$ cat config.mk
export PLATFORM = asap7
export DESIGN_NAME = pipeline_hazard_controller
export DESIGN_NICKNAME = d
export VERILOG_FILES = /design/src/rtl/pipeline_hazard_controller.sv
export SDC_FILE = /design/constraint.sdc
export NUM_CORES = 1
export LEC_CHECK = 0
export ABC_AREA = 1
export BUFFER_PORTS_ARGS = -buffer_cell BUFx2_ASAP7_75t_R
export CAP_MARGIN = 10
export CORE_MARGIN = 1
export CORE_UTILIZATION = 48
export CORNER = BC
export DETAILED_ROUTE_END_ITERATION = 12
export PLACE_DENSITY = 0.88
export SYNTH_ARGS = -nofsm -noshare
export SYNTH_HDL_FRONTEND = slang
export SYNTH_SLANG_ARGS = --single-unit
$ cat constraint.sdc
# times in ps, capacitances in fF
create_clock -name clk -period 180 [get_ports clk]
set_input_delay 0 -clock clk [delete_from_list [all_inputs] [get_ports clk]]
set_output_delay 0 -clock clk [all_outputs]
set_load 2 [all_outputs]
$ cat src/rtl/pipeline_hazard_controller.sv
// Stall/flush sequencer for the 5-stage pipeline front end.
// Ports: clk/rst; ID source regs and valid; EX/MEM writeback info;
//   exe_is_mul, forwarding_en, branch_taken in;
//   PC/IF/ID freeze, IF/ID flushes, ID/EX ld, EX/MEM bubble,
//   mul_done, mul_busy out.
module pipeline_hazard_controller #(
    parameter int MUL_CYCLES      = 4,
    parameter int REG_ADDRESS_LEN = 4
) (
    input  logic                       clk,
    input  logic                       rst,
    input  logic                       id_valid,
    input  logic [REG_ADDRESS_LEN-1:0] id_src1,
    input  logic [REG_ADDRESS_LEN-1:0] id_src2,
    input  logic                       id_two_src,
    input  logic                       exe_wb_en,
    input  logic [REG_ADDRESS_LEN-1:0] exe_dest,
    input  logic                       exe_mem_read,
    input  logic                       exe_is_mul,
    input  logic                       mem_wb_en,
    input  logic [REG_ADDRESS_LEN-1:0] mem_dest,
    input  logic                       forwarding_en,
    input  logic                       branch_taken,
    output logic                       pc_freeze,
    output logic                       if_id_freeze,
    output logic                       if_flush,
    output logic                       id_flush,
    output logic                       id_ex_ld,
    output logic                       exe_mem_bubble,
    output logic                       mul_done,
    output logic                       mul_busy
);

    typedef enum logic [1:0] {
        IDLE     = 2'd0,
        MUL_RUN  = 2'd1,
        MUL_LAST = 2'd2
    } state_t;

    // Trigger cycle and MUL_LAST are not counted, hence the -3.
    localparam logic [3:0] CNT_INIT =
        (MUL_CYCLES > 2) ? 4'(MUL_CYCLES - 3) : 4'd0;

    state_t     state;
    state_t     state_nxt;
    logic [3:0] cnt;
    logic [3:0] cnt_nxt;

    logic mul_trigger;
    logic mul_stall;
    logic ex_src1;
    logic ex_src2;
    logic mem_src1;
    logic mem_src2;
    logic m1;
    logic m2;
    logic hazard;

    assign mul_trigger = (state == IDLE) && exe_is_mul;
    assign mul_stall   = mul_trigger || (state == MUL_RUN);

    always_ff @(posedge clk or posedge rst) begin
        if (rst) begin
            state <= IDLE;
            cnt   <= 4'd0;
        end else begin
            state <= state_nxt;
            cnt   <= cnt_nxt;
        end
    end

    always_comb begin
        state_nxt = state;
        cnt_nxt   = cnt;
        unique case (state)
            IDLE: begin
                if (mul_trigger) begin
                    if (MUL_CYCLES == 2) begin
                        state_nxt = MUL_LAST;
                    end else begin
                        state_nxt = MUL_RUN;
                        cnt_nxt   = CNT_INIT;
                    end
                end
            end
            MUL_RUN: begin
                if (cnt == 4'd0) begin
                    state_nxt = MUL_LAST;
                end else begin
                    cnt_nxt = cnt - 4'd1;
                end
            end
            // The multiply leaves EX now; no retrigger from here.
            MUL_LAST: state_nxt = IDLE;
            default:  state_nxt = IDLE;
        endcase
    end

    assign ex_src1  = id_src1 == exe_dest;
    assign ex_src2  = id_two_src && (id_src2 == exe_dest);
    assign mem_src1 = id_src1 == mem_dest;
    assign mem_src2 = id_two_src && (id_src2 == mem_dest);

    assign m1 = id_valid && exe_wb_en && (ex_src1 || ex_src2);
    assign m2 = id_valid && mem_wb_en && (mem_src1 || mem_src2);

    // With forwarding only a load in EX cannot be bypassed.
    assign hazard = forwarding_en ? (m1 && exe_mem_read)
                                  : (m1 || m2);

    assign mul_busy = mul_stall;
    assign mul_done = (state == MUL_LAST);

    // Multiply stall outranks branch; an illegal branch during
    // the stall is simply ignored.
    always_comb begin
        pc_freeze      = 1'b0;
        if_id_freeze   = 1'b0;
        if_flush       = 1'b0;
        id_flush       = 1'b0;
        id_ex_ld       = 1'b1;
        exe_mem_bubble = 1'b0;
        if (mul_stall) begin
            pc_freeze      = 1'b1;
            if_id_freeze   = 1'b1;
            id_ex_ld       = 1'b0;
            exe_mem_bubble = 1'b1;
        end else if (branch_taken) begin
            if_flush = 1'b1;
            id_flush = 1'b1;
        end else if (hazard) begin
            pc_freeze    = 1'b1;
            if_id_freeze = 1'b1;
            id_flush     = 1'b1;
        end
    end

endmodule

==> summary.txt, run 1 <==
Status = finished clean
Period utilization = 95.30%
DR vias/cell = 4.882
Most frequent cells in the layout = 38 x BUFx2, 10 x NOR2x1, 10 x XOR2x2
CP Data Required Time = 180 ps
Die width = 6.497 um
Simple-gate share of the synthesized area = 26.13%
Leakage = 7.751 nW
Seq cells post-synth = 6
Finished Core Util = 69.05%
Routed wl M4 = 26 um
Hold Path Depth = 3
Die area = 42.21 sq um
DRT antenna net count = 0
DR pass1 iterations = 2
Post-CTS Setup Bufs = 0
Die Ht = 6.497 um
Worst Setup End Kind = primary output
Post-synthesis cell type count = 18
CTS tree = done
Syn Area/Cell = 0.1330 sq um
Pre-CTS setup slack = 18.30 ps
Max Freq = 5829 MHz
Clk buf depth = 2
DR iter-0 viols = 14
Inst Count DP = 139
Area share of xor/xnor cells in the synthesized design = 26.43%
Slew @ Worst Pin = 38.51 ps
Yosys warns = 1
Worst vdd ir = 0.009475 V
Crit-path max FO = 6
Routed via count = 703
Largest family of logic cells by synthesized area = XOR/XNOR gates
Final hold slack = 1.178 ps
Initial core utilization = 50.76%
Root Buffer = BUFx2
Routed wire per std cell = 1.167 um
GR Overflow Total = 0
Mapped Cells = 73
First-pass GRT wire length = 287 um
Max H-tree Level = 1
Remaining DRCs = 0
CP Launch Type = flop
Pin count of the biggest net entering global routing = 7
NumNets Final = 140
TritonCTS Buffers = 3
Compound-gate portion of the synthesized area = 14.86%
Final Setup Violations = 0
I/O Pins = 34
Rows = 16
M3 wire len = 73 um
Seq/Total Area, Yosys = 23.42%
Adder and majority gate portion of the synthesized area = 0%
Routed WL = 168 um
Clock Skew = 1.392 ps
Port Buffers = 33
Area Growth Syn to Fin = 36.04%
Placeable Area = 19.13 sq um
Crit path kind = reg -> out
Final Wtd Congestion = 0.4731
Post-route setup slack = 8.458 ps
Detail Placement HPWL = 158.1 um
Slew headroom = 87.96%
Setup TNS = 0 ps
RSZ-0062 raised after global routing = no
WL M2 = 55 um
Fillers = 110
Fin crit period = 171.5 ps
Fin cells = 144
Number of global-route vias before repair = 768
Worst-path clk slew = 8 ps
Post-Syn Area = 9.710 sq um
Worst Reg-to-Reg Cells = 5
Crit path DAT = 172 ps
Worst hold path class = in -> reg
Final Hold Viols = 0
Pwr dens = 29250 nW/um^2
Commonest non-fill, non-tap cell in the layout = BUFx2
Fraction of layout cells with a size suffix above 1 = 57.14%
Final Slew Violations = 0
Maxcap violations = 0
Worst-Skew Late Latency = 27 ps
CTS Sinks = 6
Diode count = 0
Gr usage total = 5.282%
[sequential cells by signal, indices dropped and copies added (netlist names)]
signal and flops:
cnt 4, state 2
[power by group]
group | switching, mW | total, mW | internal (mW)
sequential | 0.0214 | 0.0988 | 0.0775
clock | 0.0176 | 0.0397 | 0.0221
combinational | 0.126 | 0.248 | 0.122
total | 0.165 | 0.386 | 0.221
[layer usage]
| metal | share of wire, % | GRT usage, % | vias to the layer above |
|---|---|---|---|
| M1 | - | - | 297 |
| M2 | 33 | 10.24 | 340 |
| M3 | 43 | 9.648 | 54 |
| M7 | 0 | 0 | - |
| M6 | 0 | 0 | 0 |
| M4 | 15 | 4.000 | 12 |
| M5 | 7.1 | 2.357 | 0 |
[through the flow]
stage | cell area (sq um) | power, mW
CTS | 13.19 | 0.3861
finish | 13.21 | 0.3863
detailed placement | 12.83 | 0.3457
global placement | 12.83 | 0.3406
floorplan | 9.929 | 0.3226
global route | 13.21 | 0.4020
[Yosys cell counts]
cell type    count  area share, %
INVx1            8            3.6
BUFx6f           2            3.0
DFFASRHQNx1      6             23
XOR2x2          10             17
TIEHIx1          1           0.45
NAND2x1          3            2.7
OA21x2           3            3.2
AOI22x1          1            1.5
OAI21x1          4            4.8
XNOR2x2          6            9.9
NOR2x1          10            9.0
BUFx2            2            1.5
INVx2            1           0.60
NAND3x1          6            9.9
OR2x2            1           0.90
AND2x2           4            3.6
AOI21x1          3            3.6
AO21x1           2            1.8
[area by class of cell]
type	count	area, sq um	area share [%]
well taps	32	0.9331	7.064
flip-flops and latches	6	2.274	17.22
clock buffers	3	0.2187	1.656
multi-input cells	53	6.561	49.67
inverters	9	0.4082	3.091
tie cells	6	0.2624	1.987
repair buffers	35	2.552	19.32
[final timing paths]
kind                       slack [ps]        to  startpoint
setup / recovery                    8  id_flush    state[1]
hold / removal                      1    cnt[3]  exe_is_mul
setup reg to reg                   16    cnt[0]      cnt[0]
hold reg to reg                    37    cnt[1]      cnt[1]
max in group asynchronous         167    cnt[3]         rst
min in group asynchronous           2    cnt[2]         rst
[cells by family after synthesis]
family | Yosys count
compound gates | 13
flops | 6
other cells | 1
xor+xnor | 16
simple gates | 24
buf+inv | 13
[worst max-delay path, stage by stage (launching register included)]
cell	delay (ps)
DFFASRHQNx1	45
INVx2	10
NOR2x1	11
AO21x2	27
INVx1	16
OAI21x1	11
NAND2x1	8
BUFx2	15
[repair_timing]
item / CTS / global route
resized for setup: 0 / 1
hold buffers: 2 / 0
setup endpoints to repair: 0 / 1
endpoints found under the hold margin: 6 / 0
Power figures use the tool's default switching activity.
==> run 2, diff against run 1 <==
--- a/config.mk
+++ b/config.mk
@@ -8,7 +8,7 @@
 export ABC_AREA = 1
 export BUFFER_PORTS_ARGS = -buffer_cell BUFx2_ASAP7_75t_R
 export CAP_MARGIN = 10
-export CORE_MARGIN = 1
+export CORE_MARGIN = 1.2
 export CORE_UTILIZATION = 48
 export CORNER = BC
 export DETAILED_ROUTE_END_ITERATION = 12
==> summary.txt, run 2 (synthesized netlist as in run 1, its figures left out) <==
Slew @ Worst Pin = 38.29 ps (was 38.51 ps)
WL M2 = 61 um (was 55 um)
Fin crit period = 166.2 ps (was 171.5 ps)
RSZ-0062 raised after global routing = no (unchanged)
M3 wire len = 78 um (was 73 um)
Max FFs per register = 4 (unchanged)
Worst vdd ir = 0.01090 V (was 0.009475 V)
Placeable Area = 19.13 sq um (unchanged)
Buf+Inv Stages, Crit Path = 3 (unchanged)
Detail Placement HPWL = 167.2 um (was 158.1 um)
Root Buffer = BUFx2 (unchanged)
Crit-path max cell delay = 45 ps (about the same)
Die Ht = 6.897 um (was 6.497 um)
Routed via count = 719 (was 703)
Final Setup Violations = 0 (unchanged)
CP Launch Type = flop (unchanged)
Period utilization = 92.33% (was 95.30%)
Initial core utilization = 50.76% (unchanged)
Routed WL = 181 um (was 168 um)
Fin cells = 144 (unchanged)
Die area = 47.57 sq um (was 42.21 sq um)
Fraction of layout cells with a size suffix above 1 = 58.04% (was 57.14%)
Biggest regs = cnt x4, state x2 (unchanged)
Most flops, register = cnt (unchanged)
Worst-path clk slew = 8 ps (about the same)
Area Growth Syn to Fin = 36.19% (was 36.04%)
DR pass1 iterations = 2 (unchanged)
Routed wire per std cell = 1.257 um (was 1.167 um)
Post-CTS Setup Bufs = 0 (unchanged)
DR iter-0 viols = 8 (was 14)
Most frequent cells in the layout = 38 x BUFx2, 10 x NOR2x1, 10 x XOR2x2 (unchanged)
CP Data Required Time = 180 ps (about the same)
NumNets Final = 140 (unchanged)
First-pass GRT wire length = 302 um (was 287 um)
Post-route setup slack = 13.80 ps (was 8.458 ps)
Worst hold path class = in -> reg (unchanged)
Worst flop-to-flop path startpoint = cnt[0] (unchanged)
Endpoint, Worst Hold = cnt[3] (unchanged)
Final Wtd Congestion = 0.5046 (was 0.4731)
Worst Reg-to-Reg Cells = 5 (unchanged)
Leakage = 7.765 nW (was 7.751 nW)
CTS tree = done (unchanged)
Total power = 388.8 uW (was 386.3 uW)
Crit path DAT = 166 ps (was 172 ps)
Worst-Skew Late Latency = 27 ps (about the same)
Final Hold Viols = 0 (unchanged)
Fillers = 117 (was 110)
Commonest non-fill, non-tap cell in the layout = BUFx2 (unchanged)
Routed wl M4 = 23 um (was 26 um)
GR Overflow Total = 0 (unchanged)
Crit-path max FO = 6 (unchanged)
Die width = 6.897 um (was 6.497 um)
Finished Core Util = 69.13% (was 69.05%)
Diode count = 0 (unchanged)
Gr usage total = 4.965% (was 5.282%)
CP top delay family = flip-flops (unchanged)
Port Buffers = 33 (unchanged)
Setup TNS = 0 ps (unchanged)
Crit path kind = reg -> out (unchanged)
Reg-to-reg slack, setup = 19 ps (was 16 ps)
Max Freq = 6017 MHz (was 5829 MHz)
Pre-CTS setup slack = 17.71 ps (was 18.30 ps)
DR vias/cell = 4.993 (was 4.882)
CTS Sinks = 6 (unchanged)
CP Cell Sequence = INVx2 > NOR2x1 > AO21x2 > INVx2 > OAI21x1 > NAND2x1 > BUFx2 (was INVx2 > NOR2x1 > AO21x2 > INVx1 > OAI21x1 > NAND2x1 > BUFx2)
I/O Pins = 34 (unchanged)
Slowest-stage cell, CP = DFFASRHQNx1 (unchanged)
Final Slew Violations = 0 (unchanged)
Hold Path Depth = 3 (unchanged)
Remaining DRCs = 0 (unchanged)
Pin count of the biggest net entering global routing = 7 (unchanged)
CP dominant cell by count = INVx2
Max H-tree Level = 1 (unchanged)
Clock Skew = 1.540 ps (was 1.392 ps)
Clk buf depth = 2 (unchanged)
Number of global-route vias before repair = 783 (was 768)
Status = finished clean (unchanged)
TritonCTS Buffers = 3 (unchanged)
Worst Setup End Kind = primary output (unchanged)
FF-to-FF End = cnt[0] (unchanged)
Critical hold path startpoint = exe_is_mul (unchanged)
DRT antenna net count = 0 (unchanged)
Pwr dens = 29400 nW/um^2 (was 29250 nW/um^2)
Slew headroom = 88.03% (was 87.96%)
Maxcap violations = 0 (unchanged)
Inst Count DP = 139 (unchanged)
Rows = 16 (unchanged)
[run 2: metrics by stage]
step | hold slack, ps | instance area, sq um
after floorplan | -2.382 | 9.929
after global placement | 8.652 | 12.83
after detailed placement | 8.666 | 12.83
after CTS | 1.954 | 13.19
after global routing | 2.477 | 13.22
final | 1.996 | 13.22
[run 2: worst max path at each step]
stage / startpoint / endpoint / slack, ps / depth (start not counted)
global route: state[1] / id_flush / 6 / 7
floorplan: state[1] / cnt[0] / 16 / 8
CTS: state[1] / id_flush / 0.9 / 7
finish: state[1] / id_flush / 14 / 7
global placement: state[1] / cnt[0] / 22 / 6
detailed placement: state[1] / cnt[0] / 18 / 6
[run 2: tightest hold or removal path: cells and delay by family]
family	cells	cell delay (ps)
AO/OA/AOI/OAI	2	29
buffers and inverters	1	10
[run 2: area by class of cell]
cell class / count / area, sq um / area share (%)
sequential: 6 / 2.274 / 17.20
multi-input combinational: 53 / 6.561 / 49.61
tap: 32 / 0.9331 / 7.056
inverter: 9 / 0.4228 / 3.197
clock buffer: 3 / 0.2187 / 1.654
tie: 6 / 0.2624 / 1.985
timing repair buffer: 35 / 2.552 / 19.29
[run 2: timing repair]
action	in CTS	in global routing
resized for setup	0	2
endpoints found under the hold margin	6	0
hold buffers	2	0
endpoints found under the setup margin	0	1
[run 2: power by group]
| part | internal (mW) | switching, mW | total (mW) | leakage, nW |
|---|---|---|---|---|
| logic | 0.122 | 0.129 | 0.251 | 6.96 |
| clock network | 0.0221 | 0.0177 | 0.0398 | 0.130 |
| registers | 0.0775 | 0.0208 | 0.0983 | 0.679 |
[run 2: layer usage]
| metal | GRT usage [%] | part of all wire [%] | vias to the layer above |
|---|---|---|---|
| M4 | 2.656 | 13 | 16 |
| M3 | 9.002 | 43 | 50 |
| M2 | 9.351 | 34 | 354 |
| M5 | 3.606 | 9.4 | 2 |
| M1 | - | - | 297 |
| M6 | 0 | 0 | 0 |
| M7 | 0 | 0 | - |
==> run 3, diff against run 2 <==
--- a/config.mk
+++ b/config.mk
@@ -7,12 +7,13 @@
 export LEC_CHECK = 0
 export ABC_AREA = 1
 export BUFFER_PORTS_ARGS = -buffer_cell BUFx2_ASAP7_75t_R
-export CAP_MARGIN = 10
+export CAP_MARGIN = 5
 export CORE_MARGIN = 1.2
 export CORE_UTILIZATION = 48
 export CORNER = BC
 export DETAILED_ROUTE_END_ITERATION = 12
 export PLACE_DENSITY = 0.88
+export SETUP_SLACK_MARGIN = 20.0
 export SYNTH_ARGS = -nofsm -noshare
 export SYNTH_HDL_FRONTEND = slang
 export SYNTH_SLANG_ARGS = --single-unit
==> summary.txt, run 3 (synthesized netlist as in run 1, its figures left out) <==
Worst-path clk slew = 9 ps (was 8 ps)
Reg-to-reg slack, setup = 25 ps (was 19 ps)
Crit-path max FO = 5 (was 6)
M3 wire len = 98 um (was 78 um)
Clock Power Share = 8.7% (was 10.2%)
Die area = 47.57 sq um (unchanged)
Finished Core Util = 73.09% (was 69.13%)
Root Buffer = BUFx2 (unchanged)
Pin count of the biggest net entering global routing = 7 (unchanged)
Biggest regs = cnt x4, state x2 (unchanged)
Fraction of layout cells with a size suffix above 1 = 61.02% (was 58.04%)
Switching Fraction = 41.31% (was 43.04%)
Die Ht = 6.897 um (unchanged)
Commonest non-fill, non-tap cell in the layout = BUFx2 (unchanged)
Final Hold Viols = 0 (unchanged)
Max FFs per register = 4 (unchanged)
DR pass1 iterations = 2 (unchanged)
FF-to-FF End = cnt[0] (unchanged)
DRT antenna net count = 0 (unchanged)
CP dominant cell by count = INVx2 (unchanged)
Worst vdd ir = 0.01337 V (was 0.01090 V)
Initial core utilization = 50.76% (unchanged)
TritonCTS Buffers = 3 (unchanged)
CP Launch Point = state[1] (unchanged)
CTS Sinks = 6 (unchanged)
Fin cells = 150 (was 144)
RSZ-0062 raised after global routing = yes (was no)
Crit-path max cell delay = 46 ps (was 45 ps)
Switch Pwr = 187.0 uW (was 167.3 uW)
First-pass GRT wire length = 332 um (was 302 um)
Routed wl M4 = 24 um (was 23 um)
Port Buffers = 33 (unchanged)
Setup TNS = 0 ps (unchanged)
CTS tree = done (unchanged)
Pwr dens = 32380 nW/um^2 (was 29400 nW/um^2)
Routed via count = 744 (was 719)
Slew headroom = 85.42% (was 88.03%)
Multi-input logic area = 6.751 sq um (was 6.561 sq um)
Area Growth Syn to Fin = 44.00% (was 36.19%)
I/O Pins = 34 (unchanged)
Gr usage total = 5.514% (was 4.965%)
Maxcap violations = 0 (unchanged)
Final Setup Violations = 0 (unchanged)
Pint = 265.7 uW (was 221.5 uW)
Clk buf depth = 2 (unchanged)
Routed wire per std cell = 1.373 um (was 1.257 um)
Final Wtd Congestion = 0.5046 (unchanged)
Max Freq = 6138 MHz (was 6017 MHz)
Fillers = 110 (was 117)
Total power = 452.8 uW (was 388.8 uW)
Status = finished clean (unchanged)
Slowest-stage cell, CP = DFFASRHQNx1 (unchanged)
Inst Count DP = 139 (unchanged)
Rows = 16 (unchanged)
DR iter-0 viols = 2 (was 8)
Combinational fraction of design power = 68.9% (was 64.5%)
Detail Placement HPWL = 167.2 um (unchanged)
Worst-Skew Late Latency = 27 ps (about the same)
Placeable Area = 19.13 sq um (unchanged)
Final Slew Violations = 0 (unchanged)
Worst flop-to-flop path startpoint = state[1] (was cnt[0])
Most frequent cells in the layout = 35 x BUFx2, 10 x NOR2x1, 10 x XOR2x2 (was 38 x BUFx2, 10 x NOR2x1, 10 x XOR2x2)
WL M2 = 65 um (was 61 um)
CP Launch Type = flop (unchanged)
NumNets Final = 146 (was 140)
Worst setup path endpoint = id_flush (unchanged)
Die width = 6.897 um (unchanged)
Flop pwr share = 22.4% (was 25.3%)
Routed WL = 206 um (was 181 um)
Leakage = 8.603 nW (was 7.765 nW)
Crit path kind = reg -> out (unchanged)
Placed cell areas = 12.83 sq um (unchanged)
GR Overflow Total = 0 (unchanged)
Post-Layout Inst Area = 13.98 sq um (was 13.22 sq um)
Remaining DRCs = 0 (unchanged)
Worst Setup End Kind = primary output (unchanged)
CP Data Required Time = 180 ps (about the same)
Most flops, register = cnt (unchanged)
Worst Reg-to-Reg Cells = 7 (was 5)
Max H-tree Level = 1 (unchanged)
Worst hold path class = in -> async (was in -> reg)
Diode count = 0 (unchanged)
Period utilization = 90.52% (was 92.33%)
CP Cell Sequence = INVx2 > NOR2x1 > AO21x2 > INVx2 > OAI21x1 > NAND2x1 > BUFx3 (was INVx2 > NOR2x1 > AO21x2 > INVx2 > OAI21x1 > NAND2x1 > BUFx2)
Clock Skew = 1.455 ps (was 1.540 ps)
Slew @ Worst Pin = 46.64 ps (was 38.29 ps)
Fin crit period = 162.9 ps (was 166.2 ps)
Number of global-route vias before repair = 819 (was 783)
Sequential cell area = 2.274 sq um (unchanged)
DR vias/cell = 4.960 (was 4.993)
Crit path DAT = 163 ps (was 166 ps)
## run 3: stage by stage
step           setup slack, ps  hold slack (ps)
4_1_cts                  19.27            1.954
3_3_place_gp             22.36            8.652
2_1_floorplan            16.24           -2.382
6_report                 17.07            4.216
5_1_grt                  11.13            4.468
3_5_place_dp             17.71            8.666
## run 3: layout make-up
| cell class | instances | area share, % |
|---|---|---|
| well taps | 32 | 6.674 |
| repair buffers | 41 | 22.31 |
| inverters | 9 | 3.024 |
| tie cells | 6 | 1.877 |
| clock buffers | 3 | 1.564 |
| flip-flops and latches | 6 | 16.27 |
| multi-input cells | 53 | 48.28 |
## run 3: repair_timing
item,CTS,global route
pin swaps,0,2
resized for setup,3,4
endpoints found under the setup margin,5,4
gates cloned,0,0
setup buffers,4,2
hold endpoints to repair,6,0
hold buffers,2,0
## run 3: worst min-delay path by stage
stage	from	to	slack (ps)	cells past startpoint
5_1_grt	rst	cnt[2]	4	4
3_3_place_gp	rst	cnt[2]	9	2
3_5_place_dp	rst	cnt[2]	9	2
4_1_cts	rst	cnt[2]	2	4
6_report	rst	cnt[2]	4	4
2_1_floorplan	rst	cnt[0]	-2	1
## run 3: power groups by stage
stage	clock network (mW)	registers [mW]	logic, mW
floorplan	0	0.0966	0.226
global placement	0	0.0981	0.243
detailed placement	0	0.0990	0.247
CTS	0.0397	0.0963	0.281
global route	0.0421	0.103	0.324
finish	0.0395	0.101	0.312
## run 3: worst max-delay path, delay by kind of cell, from the launching register on
| kind | cells | cell delay, ps |
|---|---|---|
| flip-flops | 1 | 46 |
| AO/OA/AOI/OAI | 2 | 36 |
| AND/OR/NAND/NOR | 2 | 18 |
| buffers and inverters | 3 | 35 |
## run 3: metal layers
metal | share of wire (%) | vias up | global-route usage [%]
M7 | 0 | - | 0
M6 | 0 | 0 | 0
M5 | 8.3 | 0 | 3.606
M4 | 12 | 16 | 3.171
M3 | 48 | 52 | 10.89
M2 | 32 | 368 | 9.495
M1 | - | 308 | -
